File: src/rtl/memory_arbiter.sv
// Shares one RAM port between an instruction and a data requester: data wins unless the instruction side has waited STARVE_MAX grants.
// Strobe 1 cycle after grant, hit 1 cycle after ramready, re-arbitration on the cycle after the hit; requests are held until their hit.
module memory_arbiter #(
  parameter int STARVE_MAX = 4
) (
  input  logic        CLK,
  input  logic        RST,
  input  logic        iREN,
  input  logic [31:0] iaddr,
  input  logic        dREN,
  input  logic        dWEN,
  input  logic [31:0] daddr,
  input  logic [31:0] dstore,
  output logic        ihit,
  output logic        dhit,
  output logic [31:0] iload,
  output logic [31:0] dload,
  output logic        ramREN,
  output logic        ramWEN,
  output logic [31:0] ramaddr,
  output logic [31:0] ramstore,
  input  logic [31:0] ramload,
  input  logic        ramready
);

  localparam int SW = (STARVE_MAX < 1) ? 1 : $clog2(STARVE_MAX + 1);
  localparam logic [SW-1:0] SMAX = SW'(STARVE_MAX);

  typedef enum logic [2:0] {
    ST_IDLE,
    ST_IACC,
    ST_DACC,
    ST_IDONE,
    ST_DDONE
  } state_t;

  state_t        r_state;
  logic [SW-1:0] r_starve;
  logic          w_dreq;
  logic          w_dgrant;

  assign w_dreq   = dREN | dWEN;
  assign w_dgrant = w_dreq & ~(iREN & (r_starve == SMAX));

  // The RAM strobe/address/data registers double as the latched request:
  // they are loaded on a grant and cleared when the access completes.
  always_ff @(posedge CLK) begin
    if (RST) begin
      r_state  <= ST_IDLE;
      r_starve <= '0;
      ihit     <= 1'b0;
      dhit     <= 1'b0;
      iload    <= '0;
      dload    <= '0;
      ramREN   <= 1'b0;
      ramWEN   <= 1'b0;
      ramaddr  <= '0;
      ramstore <= '0;
    end else begin
      ihit <= 1'b0;
      dhit <= 1'b0;
      case (r_state)
        ST_IDLE: begin
          if (w_dgrant) begin
            r_state  <= ST_DACC;
            ramREN   <= ~dWEN;
            ramWEN   <= dWEN;
            ramaddr  <= daddr;
            ramstore <= dstore;
            if (iREN) begin
              r_starve <= (r_starve == SMAX) ? SMAX : r_starve + 1'b1;
            end else begin
              r_starve <= '0;
            end
          end else if (iREN) begin
            r_state  <= ST_IACC;
            ramREN   <= 1'b1;
            ramWEN   <= 1'b0;
            ramaddr  <= iaddr;
            ramstore <= '0;
            r_starve <= '0;
          end
        end
        ST_IACC: begin
          if (ramready) begin
            r_state  <= ST_IDONE;
            iload    <= ramload;
            ihit     <= 1'b1;
            ramREN   <= 1'b0;
            ramWEN   <= 1'b0;
            ramaddr  <= '0;
            ramstore <= '0;
          end
        end
        ST_DACC: begin
          if (ramready) begin
            r_state <= ST_DDONE;
            if (!ramWEN) begin
              dload <= ramload;
            end
            dhit     <= 1'b1;
            ramREN   <= 1'b0;
            ramWEN   <= 1'b0;
            ramaddr  <= '0;
            ramstore <= '0;
          end
        end
        ST_IDONE: r_state <= ST_IDLE;
        ST_DDONE: r_state <= ST_IDLE;
        default:  r_state <= ST_IDLE;
      endcase
    end
  end

endmodule

File: config.mk
export PLATFORM = asap7
export DESIGN_NAME = memory_arbiter
export DESIGN_NICKNAME = d
export VERILOG_FILES = /design/src/rtl/memory_arbiter.sv
export SDC_FILE = /design/constraint.sdc
export NUM_CORES = 1
export LEC_CHECK = 0
export ABC_CLOCK_PERIOD_IN_PS = 230
export BUFFER_PORTS_ARGS = -buffer_cell BUFx2_ASAP7_75t_R
export CAP_MARGIN = 20
export CORE_MARGIN = 1.2
export CORE_UTILIZATION = 50
export CORNER = BC
export CTS_CLUSTER_DIAMETER = 8
export DETAILED_ROUTE_END_ITERATION = 16
export PLACE_DENSITY = 0.82
export SYNTH_ARGS = -nofsm -noshare
export SYNTH_HDL_FRONTEND = slang
export SYNTH_SLANG_ARGS = --single-unit
File: constraint.sdc
# times in ps, capacitances in fF
create_clock -name CLK -period 230 [get_ports CLK]
set_input_delay 11.5 -clock CLK [delete_from_list [all_inputs] [get_ports CLK]]
set_output_delay 11.5 -clock CLK [all_outputs]
set_load 1 [all_outputs]
# --- Word-level counts from Yosys, hierarchy flattened ---
# Index checks and enable logic that the tools add are counted.
totals:
  ff_bits: 138
  in_bits: 134
  out_inout_bits: 132
classes:
  addsub: 1
  n_eq_ne: 7
  n_mux: 24
  bitwise: 8
  n_reduce_logical: 11
op_table:
  columns: ["cell", "n"]
  rows:
  - ["$mux W32", 5]
  - ["$pmux W32 S2", 2]
  - ["$mux W3", 8]
  - ["$pmux W3 S3", 1]
  - ["$reduce_and A3 Y1", 3]
  - ["$mux W1", 6]
  - ["$reduce_or A2 Y1", 3]
  - ["$not A1 Y1", 5]
  - ["$ne A2 B2 Y1 const B", 2]
  - ["$pmux W1 S2", 2]
  - ["$reduce_and A2 Y1", 2]
  - ["$reduce_bool A2 Y1", 2]
  - ["$add A3 B1 Y3 const B", 1]
  - ["$eq A3 B1 Y1 const B", 1]
  - ["$eq A3 B2 Y1 const B", 1]
  - ["$eq A3 B3 Y1 const B", 1]
  - ["$logic_not A3 Y1", 1]
  - ["$ne A3 B3 Y1 const B", 1]
  - ["$and A1 B1 Y1", 2]
  - ["$ne A2 B1 Y1 const B", 1]
  - ["$or A1 B1 Y1", 1]

# --- Depth between registers and ports, before layout ---
# Gate-level depths: netlist of run 1.
logic_depth:
  ltp_word: 6
  mapped_depth: 8
  ltp_nobuf: 5

# --- Least setup slack after synthesis of run 1 ---
# Ideal clock, no wire load.
synth_timing:
  path_type: "register -> register"
  from: "reg r_state[1]"
  to: "reg ramaddr[10]"
  setup_ps: 15.4
  t_arrival_ps: 187.3
  required_time_ps: 214.6
  path_slack_ps: 27.3
  stages_incl_launch_ff: 8
  n_path_buf: 2
  period_less_slack_ps: 202.7
  path_cell_list: "DFFHQNx1 > AND3x4 > AO32x1 > OR2x2 > BUFx6f > NOR2x2 > BUFx2 > AO32x1"
synth_via:
  elab_chain_len: 4
  elab_cells_between_ends: 9
synth_lines:
  columns: ["item", "line_no", "source"]
  rows:
  - ["from (decl)", "37", "state_t r_state;"]
  - ["from (signal assigned)", "49", "r_state <= ST_IDLE;"]
  - ["from (signal assigned)", "65", "r_state <= ST_DACC;"]
  - ["from (signal assigned)", "76", "r_state <= ST_IACC;"]
  - ["$eq A3 B2 Y1 or $eq A3 B1 Y1 (tied branches)", "62", "case (r_state)"]
  - ["$reduce_or A2 Y1 (no source line)", null, null]
  - ["$ne A2 B1 Y1 (no source line) or $reduce_bool A2 Y1 (tied branches)", null, null]
  - ["$reduce_and A3 Y1 (no source line)", null, null]
  - ["to (signal assigned)", "68", "ramaddr <= daddr;"]
  - ["to (signal assigned)", "79", "ramaddr <= iaddr;"]
  - ["to (decl)", "20", "output logic [31:0] ramaddr,"]
# Parallel ways exist; a longest one is shown, timed or not.
# A chain may end at the register's enable or synchronous reset.

# --- Worst setup path in the final report of run 1 ---
layout_timing:
  from: "reg r_state[1]"
  to: "reg ramstore[4]"
layout_via:
  elab_chain_len: 4
  elab_cells_between_ends: 9
layout_lines:
  columns: ["item", "line_no", "source"]
  rows:
  - ["$eq A3 B2 Y1 or $eq A3 B1 Y1 (tied branches)", "62", null]
  - ["$reduce_or A2 Y1 (no source line)", null, null]
  - ["$ne A2 B1 Y1 (no source line) or $reduce_bool A2 Y1 (tied branches)", null, null]
  - ["$reduce_and A3 Y1 (no source line)", null, null]
  - ["to (signal assigned)", "69", "ramstore <= dstore;"]
  - ["to (decl)", "21", "output logic [31:0] ramstore,"]
# Parallel ways exist; a longest one is shown, timed or not.

==> flow_metrics.py, run 1 <==
metrics = {
    "power_and_ir_drop": {
        "power.density_nw_per_um2": 21400,
        "power.leakage_nw": 85.3,
        "power.total_mw": 2.88,
        "peakVddDrop_mv": 10.2,
    },
    "cts": {
        "cts-buffers-inserted": 17,
        "post-cts-setup-buffers": 0,
        "cts_tree": "done",
        "cts-root-buf": "BUFx4",
        "htree_levels": 4,
        "insertion_delay_ps": 63,
        "clk_pin_slew_ps": 11,
        "cts_max_path_buffers": 2,
        "cts_sinks": 138,
    },
    "global_routing": {
        "grt_max_degree": 85,
        "grt_pass1_wl_microns": 3560,
        "track_usage": 0.121,
        "grt_overflow_total": 0,
        "grt_pass1_vias": 7390,
    },
    "synth": {
        "syn_inst": 628,
        "yosysMostFrequentCell": "DFFHQNx1",
        "synth-simple-area-share": 0.105,
        "yosysSeqAreaShare": 0.493,
        "synth_area_sq_um": 81.6,
        "syn_nets": 762,
        "ys_async_sr_fraction": 0,
        "yosysTopAreaCellShare": 0.493,
        "ys_ff_latch": 138,
        "synthXorXnorAreaFrac": 0.00393,
        "synth_common_cells": "DFFHQNx1, INVx1, AO32x1, OA211x2, AO21x1",
        "synth_compound_area_frac": 0.273,
        "synth_fa_ha_area_frac": 0,
        "yosysUniqueCellTypes": 28,
        "synth_comb_area_leader": "compound AO/OA/AOI/OAI gates",
        "synthFlopType": "DFFHQNx1",
        "yosys_warnings": 1,
        "synth_top_cell_by_area": "DFFHQNx1",
        "avgSynthCellArea_sq_um": 0.130,
        "synth.area.top_cells": "DFFHQNx1, AO32x1, OA211x2",
    },
    "worst_setup_path": {
        "reg2reg_slack_ps": -0.1,
        "crit_path_end_kind": "flop",
        "start_kind": "flop",
        "crit_arrival_ps": 286,
        "crit_type": "flop to flop",
        "worstPathRequired_ps": 286,
        "path_max_fanout": 33,
    },
    "sta": {
        "maxSlewHeadroom": 0.488,
        "hold_violations": 0,
        "period_needed_ps": 230,
        "setup-violations-final": 1,
        "slew_violations": 0,
        "finalCritPeriodShare": 1.00,
        "worst_pin_slew_ps": 164,
        "clock_skew_ps": 5.60,
        "setup_ws_ps": -0.133,
        "fmax_ghz": 4.35,
    },
    "die": {
        "core-area_sq_um": 158,
        "fp.dieW_microns": 15.2,
        "num_rows": 46,
        "die_h_microns": 15.2,
        "initial_utilization": 0.518,
        "io_pins": 266,
        "dieArea_sq_um": 230,
    },
    "placed_design": {
        "place_hpwl_microns": 1450,
        "place_congestion": 0.569,
        "port-buffer-count": 265,
        "placedInstanceArea_sq_um": 101,
    },
    "route": {
        "m3_length_microns": 1460,
        "ant_nets": 0,
        "via_per_inst": 6.66,
        "via_count": 9031,
        "wl_m4_microns": 362,
        "drcViolationCount": 0,
        "routedWlPerCell_microns": 2.12,
        "wl_m2_microns": 831,
        "dr.pass1.iters": 4,
        "first_iter_violations": 300,
        "totalWireLength_microns": 2870,
    },
    "outcome": {
        "outcome": "finished, violations left",
        "violations": "negative setup slack",
    },
    "finish": {
        "design_area_sq_um": 134,
        "syn2layout_area_growth_pct": 64.7,
        "drive_above_1_share": 0.636,
        "num_antenna_cells": 0,
        "fin_nets": 1385,
    },
    "run": {
        "max-cap-violations": 0,
    },
    "min_path": {
        "hold_path.class": "primary input to flop",
    },
}
## metrics by stage
stage / hold slack, ps / setup WS, ps / util / TNS [ps] / std cells
after floorplan: 6.23 / 27.3 / - / 0 / 628
after global placement: 25.8 / 23.0 / 0.641 / 0 / 948
after detailed placement: 26.0 / 20.2 / 0.641 / 0 / 948
after CTS: -29.3 / 9.06 / 0.771 / 0 / 1179
after global routing: 0.115 / -3.56 / 0.853 / -38.6 / 1356
final: 2.77 / -0.133 / 0.853 / -0.133 / 1356
## cells in the final DEF, fill, tap and decap left out, types with 4 or more instances in the layout
master / count
AO21x1: 64
BUFx10: 16
BUFx3: 11
NAND2x1: 39
BUFx2: 642
AO32x1: 67
AND2x2: 38
OA211x2: 66
DFFHQNx1: 138
AND4x1: 4
INVx1: 136
BUFx6f: 4
INVx3: 5
## worst paths after layout
check | from | end | cells after the start
setup / recovery | r_state[1] | ramstore[4] | 6
hold / removal | RST | ihit | 5
setup reg to reg | r_state[1] | ramstore[4] | 6
hold reg to reg | ramaddr[9] | ramaddr[9] | 2
## logic make-up (layout without fill, tap and decap cells)
| kind of cell | Yosys count | count (layout) |
|---|---|---|
| AND/OR/NAND/NOR | 94 | 94 |
| XOR/XNOR | 2 | 2 |
| AO/OA/AOI/OAI | 205 | 205 |
| buffers and inverters | 189 | 825 |
| flip-flops | 138 | 138 |
## layer usage
| metal | up-vias | track usage | part of all wire |
|---|---|---|---|
| M5 | 2 | 0.0611 | 0.073 |
| M1 | 3380 | - | - |
| M3 | 840 | 0.241 | 0.51 |
| M6 | 2 | 0 | 0 |
| M2 | 4610 | 0.231 | 0.29 |
| M4 | 197 | 0.0596 | 0.13 |
| M7 | - | 0 | 0.0014 |
## critical path, cell delays in order (launching register included)
cell and delay (ps):
DFFHQNx1 53, AND3x4 32, AO32x1 26, OR2x2 25
BUFx3 29, AO32x1 33, BUFx2 14
## area by class of cell
cell class	count	area, sq um
timing repair buffer	656	48.3
sequential	138	40.2
multi-input combinational	301	31.2
fill	553	23.2
inverter	137	6.01
clock buffer	26	5.57
tap	92	2.68
clock inverter	6	0.467
## power breakdown
part / switching [mW] / internal [mW] / total [mW]
Combinational: 0.315 / 0.396 / 0.711
Sequential: 0.0374 / 1.05 / 1.09
Clock: 0.388 / 0.692 / 1.08
Total: 0.740 / 2.14 / 2.88
## registers in the layout (all words and copies together) (netlist names)
register  count
dhit          1
ramaddr      32
r_state       3
ihit          1
ramREN        1
dload        32
r_starve      3
ramstore     32
ramWEN        1
iload        32
## timing repair
| action | in CTS | in global routing |
|---|---|---|
| hold buffers | 199 | 177 |
| endpoints found under the hold margin | 136 | 88 |
| resized for setup | 0 | 0 |
| endpoints found under the setup margin | 0 | 0 |
Note: power is estimated with default switching activity, not from simulation.
==> run 2, diff against run 1 <==
- ABC_AREA: unset -> 1
- BUFFER_PORTS_ARGS: -buffer_cell BUFx2_ASAP7_75t_R -> -buffer_cell BUFx4_ASAP7_75t_R
- CORE_UTILIZATION: 50 -> 52
- GPL_TIMING_DRIVEN: unset -> 1
==> run 2 against run 1 <==
Net effect:
- the run now ends clean
- synthesized cell count increased by 29%
- worst setup slack better by 3.5 ps
- final cell count rose by 12%
- critical path type unchanged
==> flow_metrics.py, run 2 <==
metrics = {
    "global_routing": {
        "track_usage": 0.118,
        "grt_pass1_vias": 8462,
        "grt_max_degree": 43,
        "grt_overflow_total": 0,
        "grt_pass1_wl_microns": 4070,
    },
    "placed_design": {
        "pre_cts_ws_ps": 16.8,
        "place_congestion": 0.552,
        "place_hpwl_microns": 1610,
        "port-buffer-count": 265,
        "placedInstanceArea_sq_um": 127,
    },
    "synth": {
        "synth_area_sq_um": 99.8,
        "ys_ff_latch": 138,
        "syn_nets": 944,
        "yosysSeqAreaShare": 0.403,
        "synthFlopType": "DFFHQNx1",
        "synth.area.top_cells": "DFFHQNx1, NAND2x1, AOI21x1",
        "yosys_warnings": 1,
        "yosysTopAreaCellShare": 0.403,
        "synth_common_cells": "NAND2x1, INVx1, DFFHQNx1, AOI21x1, OAI21x1",
        "avgSynthCellArea_sq_um": 0.123,
        "yosysMostFrequentCell": "NAND2x1",
        "syn_inst": 810,
        "synth_top_cell_by_area": "DFFHQNx1",
        "yosysUniqueCellTypes": 25,
        "ys_async_sr_fraction": 0,
    },
    "power_and_ir_drop": {
        "power.density_nw_per_um2": 21900,
        "power.total_mw": 3.48,
        "peakVddDrop_mv": 8.92,
        "power.leakage_nw": 103,
    },
    "sta": {
        "clock_skew_ps": 5.21,
        "maxSlewHeadroom": 0.638,
        "period_needed_ps": 227,
        "slew_violations": 0,
        "setup-violations-final": 0,
        "worst_pin_slew_ps": 116,
        "fin_setup_tns_ps": 0,
        "finalCritPeriodShare": 0.985,
        "hold_violations": 0,
        "fmax_ghz": 4.41,
        "rsz0062_at_grt": "no",
        "setup_ws_ps": 3.36,
    },
    "cts": {
        "insertion_delay_ps": 62,
        "clk_pin_slew_ps": 12,
        "post-cts-setup-buffers": 0,
        "cts_sinks": 138,
        "cts_max_path_buffers": 2,
        "cts_tree": "done",
        "cts-buffers-inserted": 17,
        "htree_levels": 4,
        "cts-root-buf": "BUFx4",
    },
    "die": {
        "num_rows": 50,
        "core-area_sq_um": 186,
        "dieArea_sq_um": 264,
        "die_h_microns": 16.3,
        "io_pins": 266,
        "fp.dieW_microns": 16.3,
        "initial_utilization": 0.537,
    },
    "route": {
        "via_count": 9319,
        "routedWlPerCell_microns": 1.89,
        "ant_nets": 0,
        "m3_length_microns": 1470,
        "totalWireLength_microns": 2870,
        "via_per_inst": 6.14,
        "wl_m2_microns": 911,
        "dr.pass1.iters": 4,
        "first_iter_violations": 184,
        "wl_m4_microns": 363,
        "drcViolationCount": 0,
    },
    "worst_setup_path": {
        "start_kind": "flop",
        "worstPathRequired_ps": 285,
        "reg2reg_slack_ps": 3,
        "crit_arrival_ps": 282,
        "crit_type": "flop to flop",
        "crit_path_end_kind": "flop",
        "path_max_fanout": 28,
    },
    "finish": {
        "num_antenna_cells": 0,
        "drive_above_1_share": 0.530,
        "design_area_sq_um": 159,
        "layout_commonest_cell": "BUFx2",
        "fin_nets": 1538,
        "syn2layout_area_growth_pct": 59.7,
        "layout_common_cells": "BUFx2, BUFx4, NAND2x1, INVx1, DFFHQNx1",
    },
    "run": {
        "max-cap-violations": 0,
    },
    "min_path": {
        "hold_path.class": "primary input to flop",
    },
    "outcome": {
        "outcome": "completed",
    },
}
-- run 2: changes by cell type in the layout (fill, tap and decap cells not counted), moves of 5 or more --
cell	before	now
AND2x2	38	3
AND3x1	1	6
AO21x1	64	2
AO32x1	67	0
AOI21x1	1	69
BUFx2	642	353
BUFx3	11	6
BUFx4	1	266
BUFx6f	4	12
NAND2x1	39	195
NAND2x2	0	5
NOR2x1	1	41
OAI21x1	2	68
-- run 2: kinds of logic after synthesis --
family	count (synthesis)	share of synthesized area
buffers and inverters	203	0.116
AOI/OAI and AO/OA	209	0.244
and+or+nand+nor	260	0.237
DFF	138	0.403
-- run 2: layout make-up --
class	instances	area, sq um
Clock buffer	25	5.61
Clock inverter	7	1.11
Fill cell	690	26.5
Inverter	144	6.36
Multi-Input combinational cell	469	48.2
Sequential cell	138	40.2
Tap cell	100	2.92
Timing Repair Buffer	634	54.9
-- run 2: routing by layer --
metal / track usage / share of wire / vias to the layer above
M1: - / - / 3714
M2: 0.240 / 0.32 / 4818
M3: 0.239 / 0.51 / 649
M4: 0.0614 / 0.13 / 138
M5: 0.0339 / 0.042 / 0
M6: 0 / 0 / 0
M7: 0 / 0 / -
-- run 2: final timing paths --
| check | start | endpoint | depth (start not counted) |
|---|---|---|---|
| max | r_state[1] | iload[29] | 7 |
| max reg2reg | r_state[1] | iload[29] | 7 |
| min reg2reg | ramaddr[0] | ramaddr[0] | 3 |
| min | daddr[24] | ramaddr[24] | 6 |
-- run 2: metrics by stage --
| step | hold WS [ps] | utilization | cells |
|---|---|---|---|
| 6_report | 2.14 | 0.857 | 1517 |
| 3_3_place_gp | 34.8 | 0.683 | 1134 |
| 5_1_grt | -0.0344 | 0.857 | 1517 |
| 2_1_floorplan | 16.4 | - | 810 |
| 3_5_place_dp | 35.3 | 0.683 | 1134 |
| 4_1_cts | -31.7 | 0.812 | 1401 |
-- run 2: critical path: stages, from the launching register on --
cell,delay (ps)
DFFHQNx1,60
NAND2x2,22
NOR2x1,20
NAND2x2,28
BUFx6f,25
NAND2x1,9
OA211x2,27
BUFx2,14
-- run 2: report_power, final --
| part | switching, mW | internal [mW] | leakage [nW] |
|---|---|---|---|
| Combinational | 0.591 | 0.610 | 74.3 |
| Clock | 0.404 | 0.714 | 5.98 |
| Sequential | 0.0609 | 1.10 | 22.5 |
| Total | 1.06 | 2.43 | 103 |
-- run 2: what timing repair did --
action,in CTS,in global routing
hold buffers,235,116
endpoints found under the hold margin,138,34
resized for setup,0,1
endpoints found under the setup margin,0,1
==> run 3, diff against run 2 <==
- BUFFER_PORTS_ARGS: -buffer_cell BUFx4_ASAP7_75t_R -> unset
- CORE_UTILIZATION: 52 -> 61
- DONT_BUFFER_PORTS: unset -> 1
- PLACE_DENSITY: 0.82 -> 0.79
==> run 3 against run 2 <==
Net effect:
- core utilization grew 0.72 points
- final cell count shrank 14%
- via count shrank 5.6%
- fmax shrank 1.5%
- sequential share of layout area grew 4.2 points
- global-route usage grew 0.50 points
- sequential cell count is the same
- register-to-register slack lost 3 ps
- worst setup slack lost 3.4 ps
- the run now ends with negative hold slack, negative setup slack unresolved
- clock skew shrank 1.3 ps
==> flow_metrics.py, run 3 (same netlist as run 2, synthesis figures left out) <==
metrics = {
    "sta": {
        "clock_skew_ps": 3.93,
        "finalCritPeriodShare": 1.00,
        "fmax_ghz": 4.35,
        "worst_pin_slew_ps": 184,
        "hold_violations": 29,
        "slew_violations": 0,
        "setup-violations-final": 1,
        "timing.hold.ws_ps": -30.9,
        "period_needed_ps": 230,
        "setup_ws_ps": -0.0483,
        "maxSlewHeadroom": 0.426,
    },
    "power_and_ir_drop": {
        "power.leakage_nw": 86.8,
        "power.density_nw_per_um2": 24700,
        "peakVddDrop_mv": 8.63,
    },
    "die": {
        "initial_utilization": 0.630,
        "io_pins": 266,
        "dieArea_sq_um": 231,
        "core-area_sq_um": 158,
        "num_rows": 46,
        "die_h_microns": 15.2,
        "fp.dieW_microns": 15.2,
    },
    "placed_design": {
        "place_congestion": 0.548,
        "numPlacedInstances": 869,
        "place_hpwl_microns": 1560,
        "placedInstanceArea_sq_um": 101,
        "port-buffer-count": 0,
    },
    "worst_setup_path": {
        "critPathMaxStageDelay_ps": 55,
        "crit_chain": "NAND2x2 -> NOR2x1 -> NAND2x2 -> NAND3x2 -> BUFx6f -> AOI21x1 -> BUFx2 -> NOR2x1 -> BUFx2",
        "reg2reg_slack_ps": -0.05,
        "crit_arrival_ps": 286,
        "path_max_fanout": 21,
        "reg2regPathDepth": 9,
        "start_kind": "flop",
        "reg2reg_to": "ramaddr[16]",
        "critPathTopFamily": "simple AND/OR/NAND/NOR gates",
        "crit_type": "flop to flop",
        "r2r_start": "r_state[2]",
        "worstPathRequired_ps": 286,
        "cp_slowest_cell": "DFFHQNx2",
        "path_buf_inv": 3,
        "crit_path_end_kind": "flop",
    },
    "min_path": {
        "hold_path.class": "primary input to flop",
        "min_to": "ramaddr[10]",
        "min_from": "daddr[10]",
        "min_path_cells": 4,
    },
    "global_routing": {
        "grt_overflow_total": 0,
        "track_usage": 0.123,
        "grt_pass1_wl_microns": 3640,
        "grt_pass1_vias": 7280,
        "grt_max_degree": 47,
    },
    "cts": {
        "cts_max_path_buffers": 2,
        "cts_tree": "done",
        "cts-buffers-inserted": 17,
        "htree_levels": 4,
        "clk_pin_slew_ps": 13,
        "post-cts-setup-buffers": 0,
        "cts_sinks": 138,
        "insertion_delay_ps": 62,
        "cts-root-buf": "BUFx4",
    },
    "finish": {
        "nFillCells": 506,
        "layout_commonest_cell": "BUFx2",
        "syn2layout_area_growth_pct": 37.1,
        "post-route-util": 0.864,
        "design_area_sq_um": 137,
        "num_antenna_cells": 0,
        "layout_common_cells": "BUFx2, NAND2x1, INVx1, DFFHQNx1, AOI21x1",
        "drive_above_1_share": 0.450,
        "stdcell_count": 1300,
        "fin_nets": 1331,
    },
    "outcome": {
        "violations": "negative hold slack, negative setup slack",
        "outcome": "finished, violations left",
    },
    "route": {
        "via_per_inst": 6.77,
        "totalWireLength_microns": 2860,
        "drcViolationCount": 0,
        "via_count": 8799,
        "first_iter_violations": 171,
        "ant_nets": 0,
        "dr.pass1.iters": 4,
        "routedWlPerCell_microns": 2.20,
    },
    "run": {
        "max-cap-violations": 0,
    },
}
[run 3: metal layers]
layer	track usage	routed length (microns)
M7	0	0
M2	0.241	849
M4	0.0620	361
M6	0	0
M3	0.247	1480
M5	0.0494	170
[run 3: final cells by class]
class | count | area, sq um | share of cell area
repair buffers | 427 | 32.4 | 0.237
clock inverters | 3 | 0.467 | 0.00341
clock buffers | 27 | 6.49 | 0.0474
flip-flops and latches | 138 | 40.3 | 0.294
inverters | 144 | 6.36 | 0.0465
well taps | 92 | 2.68 | 0.0196
multi-input cells | 469 | 48.2 | 0.352
[run 3: timing repair]
action / in CTS / in global routing
gates resized for setup: 0 / 1
hold endpoints to repair: 138 / 106
hold buffers: 182 / 219
setup endpoints to repair: 0 / 19
[run 3: report_power, final]
group / total [mW] / internal [mW] / switching (mW)
logic: 1.01 / 0.436 / 0.576
clock network: 1.20 / 0.814 / 0.384
registers: 1.17 / 1.11 / 0.0598
total: 3.38 / 2.36 / 1.02
[run 3: worst register-to-register path: stages, from the launching register on]
cell	delay, ps
DFFHQNx2	55
NAND2x2	20
NOR2x1	24
NAND2x2	23
NAND3x2	13
BUFx6f	20
AOI21x1	32
BUFx2	16
NOR2x1	8
BUFx2	14
[run 3: worst max path at each step]
stage               start      endpoint  slack, ps  depth (start not counted)
3_3_place_gp   r_state[2]        ramREN         23                          8
4_1_cts        r_state[2]  ramstore[12]          8                          8
6_report       r_state[2]   ramaddr[16]      -0.05                          9
5_1_grt        r_state[2]   ramaddr[16]         -2                          9
3_5_place_dp   r_state[2]   r_starve[1]         17                          7
2_1_floorplan  r_state[2]  ramstore[10]         37                          7
[run 3: metrics by stage]
| step | setup WS (ps) | power, mW | setup TNS (ps) |
|---|---|---|---|
| 3_3_place_gp | 22.8 | 1.92 | 0 |
| 5_1_grt | -1.54 | 3.45 | -1.76 |
| 6_report | -0.0483 | 3.38 | -0.0483 |
| 4_1_cts | 8.04 | 3.23 | 0 |
| 2_1_floorplan | 37.4 | 1.88 | 0 |
| 3_5_place_dp | 17.0 | 1.93 | 0 |
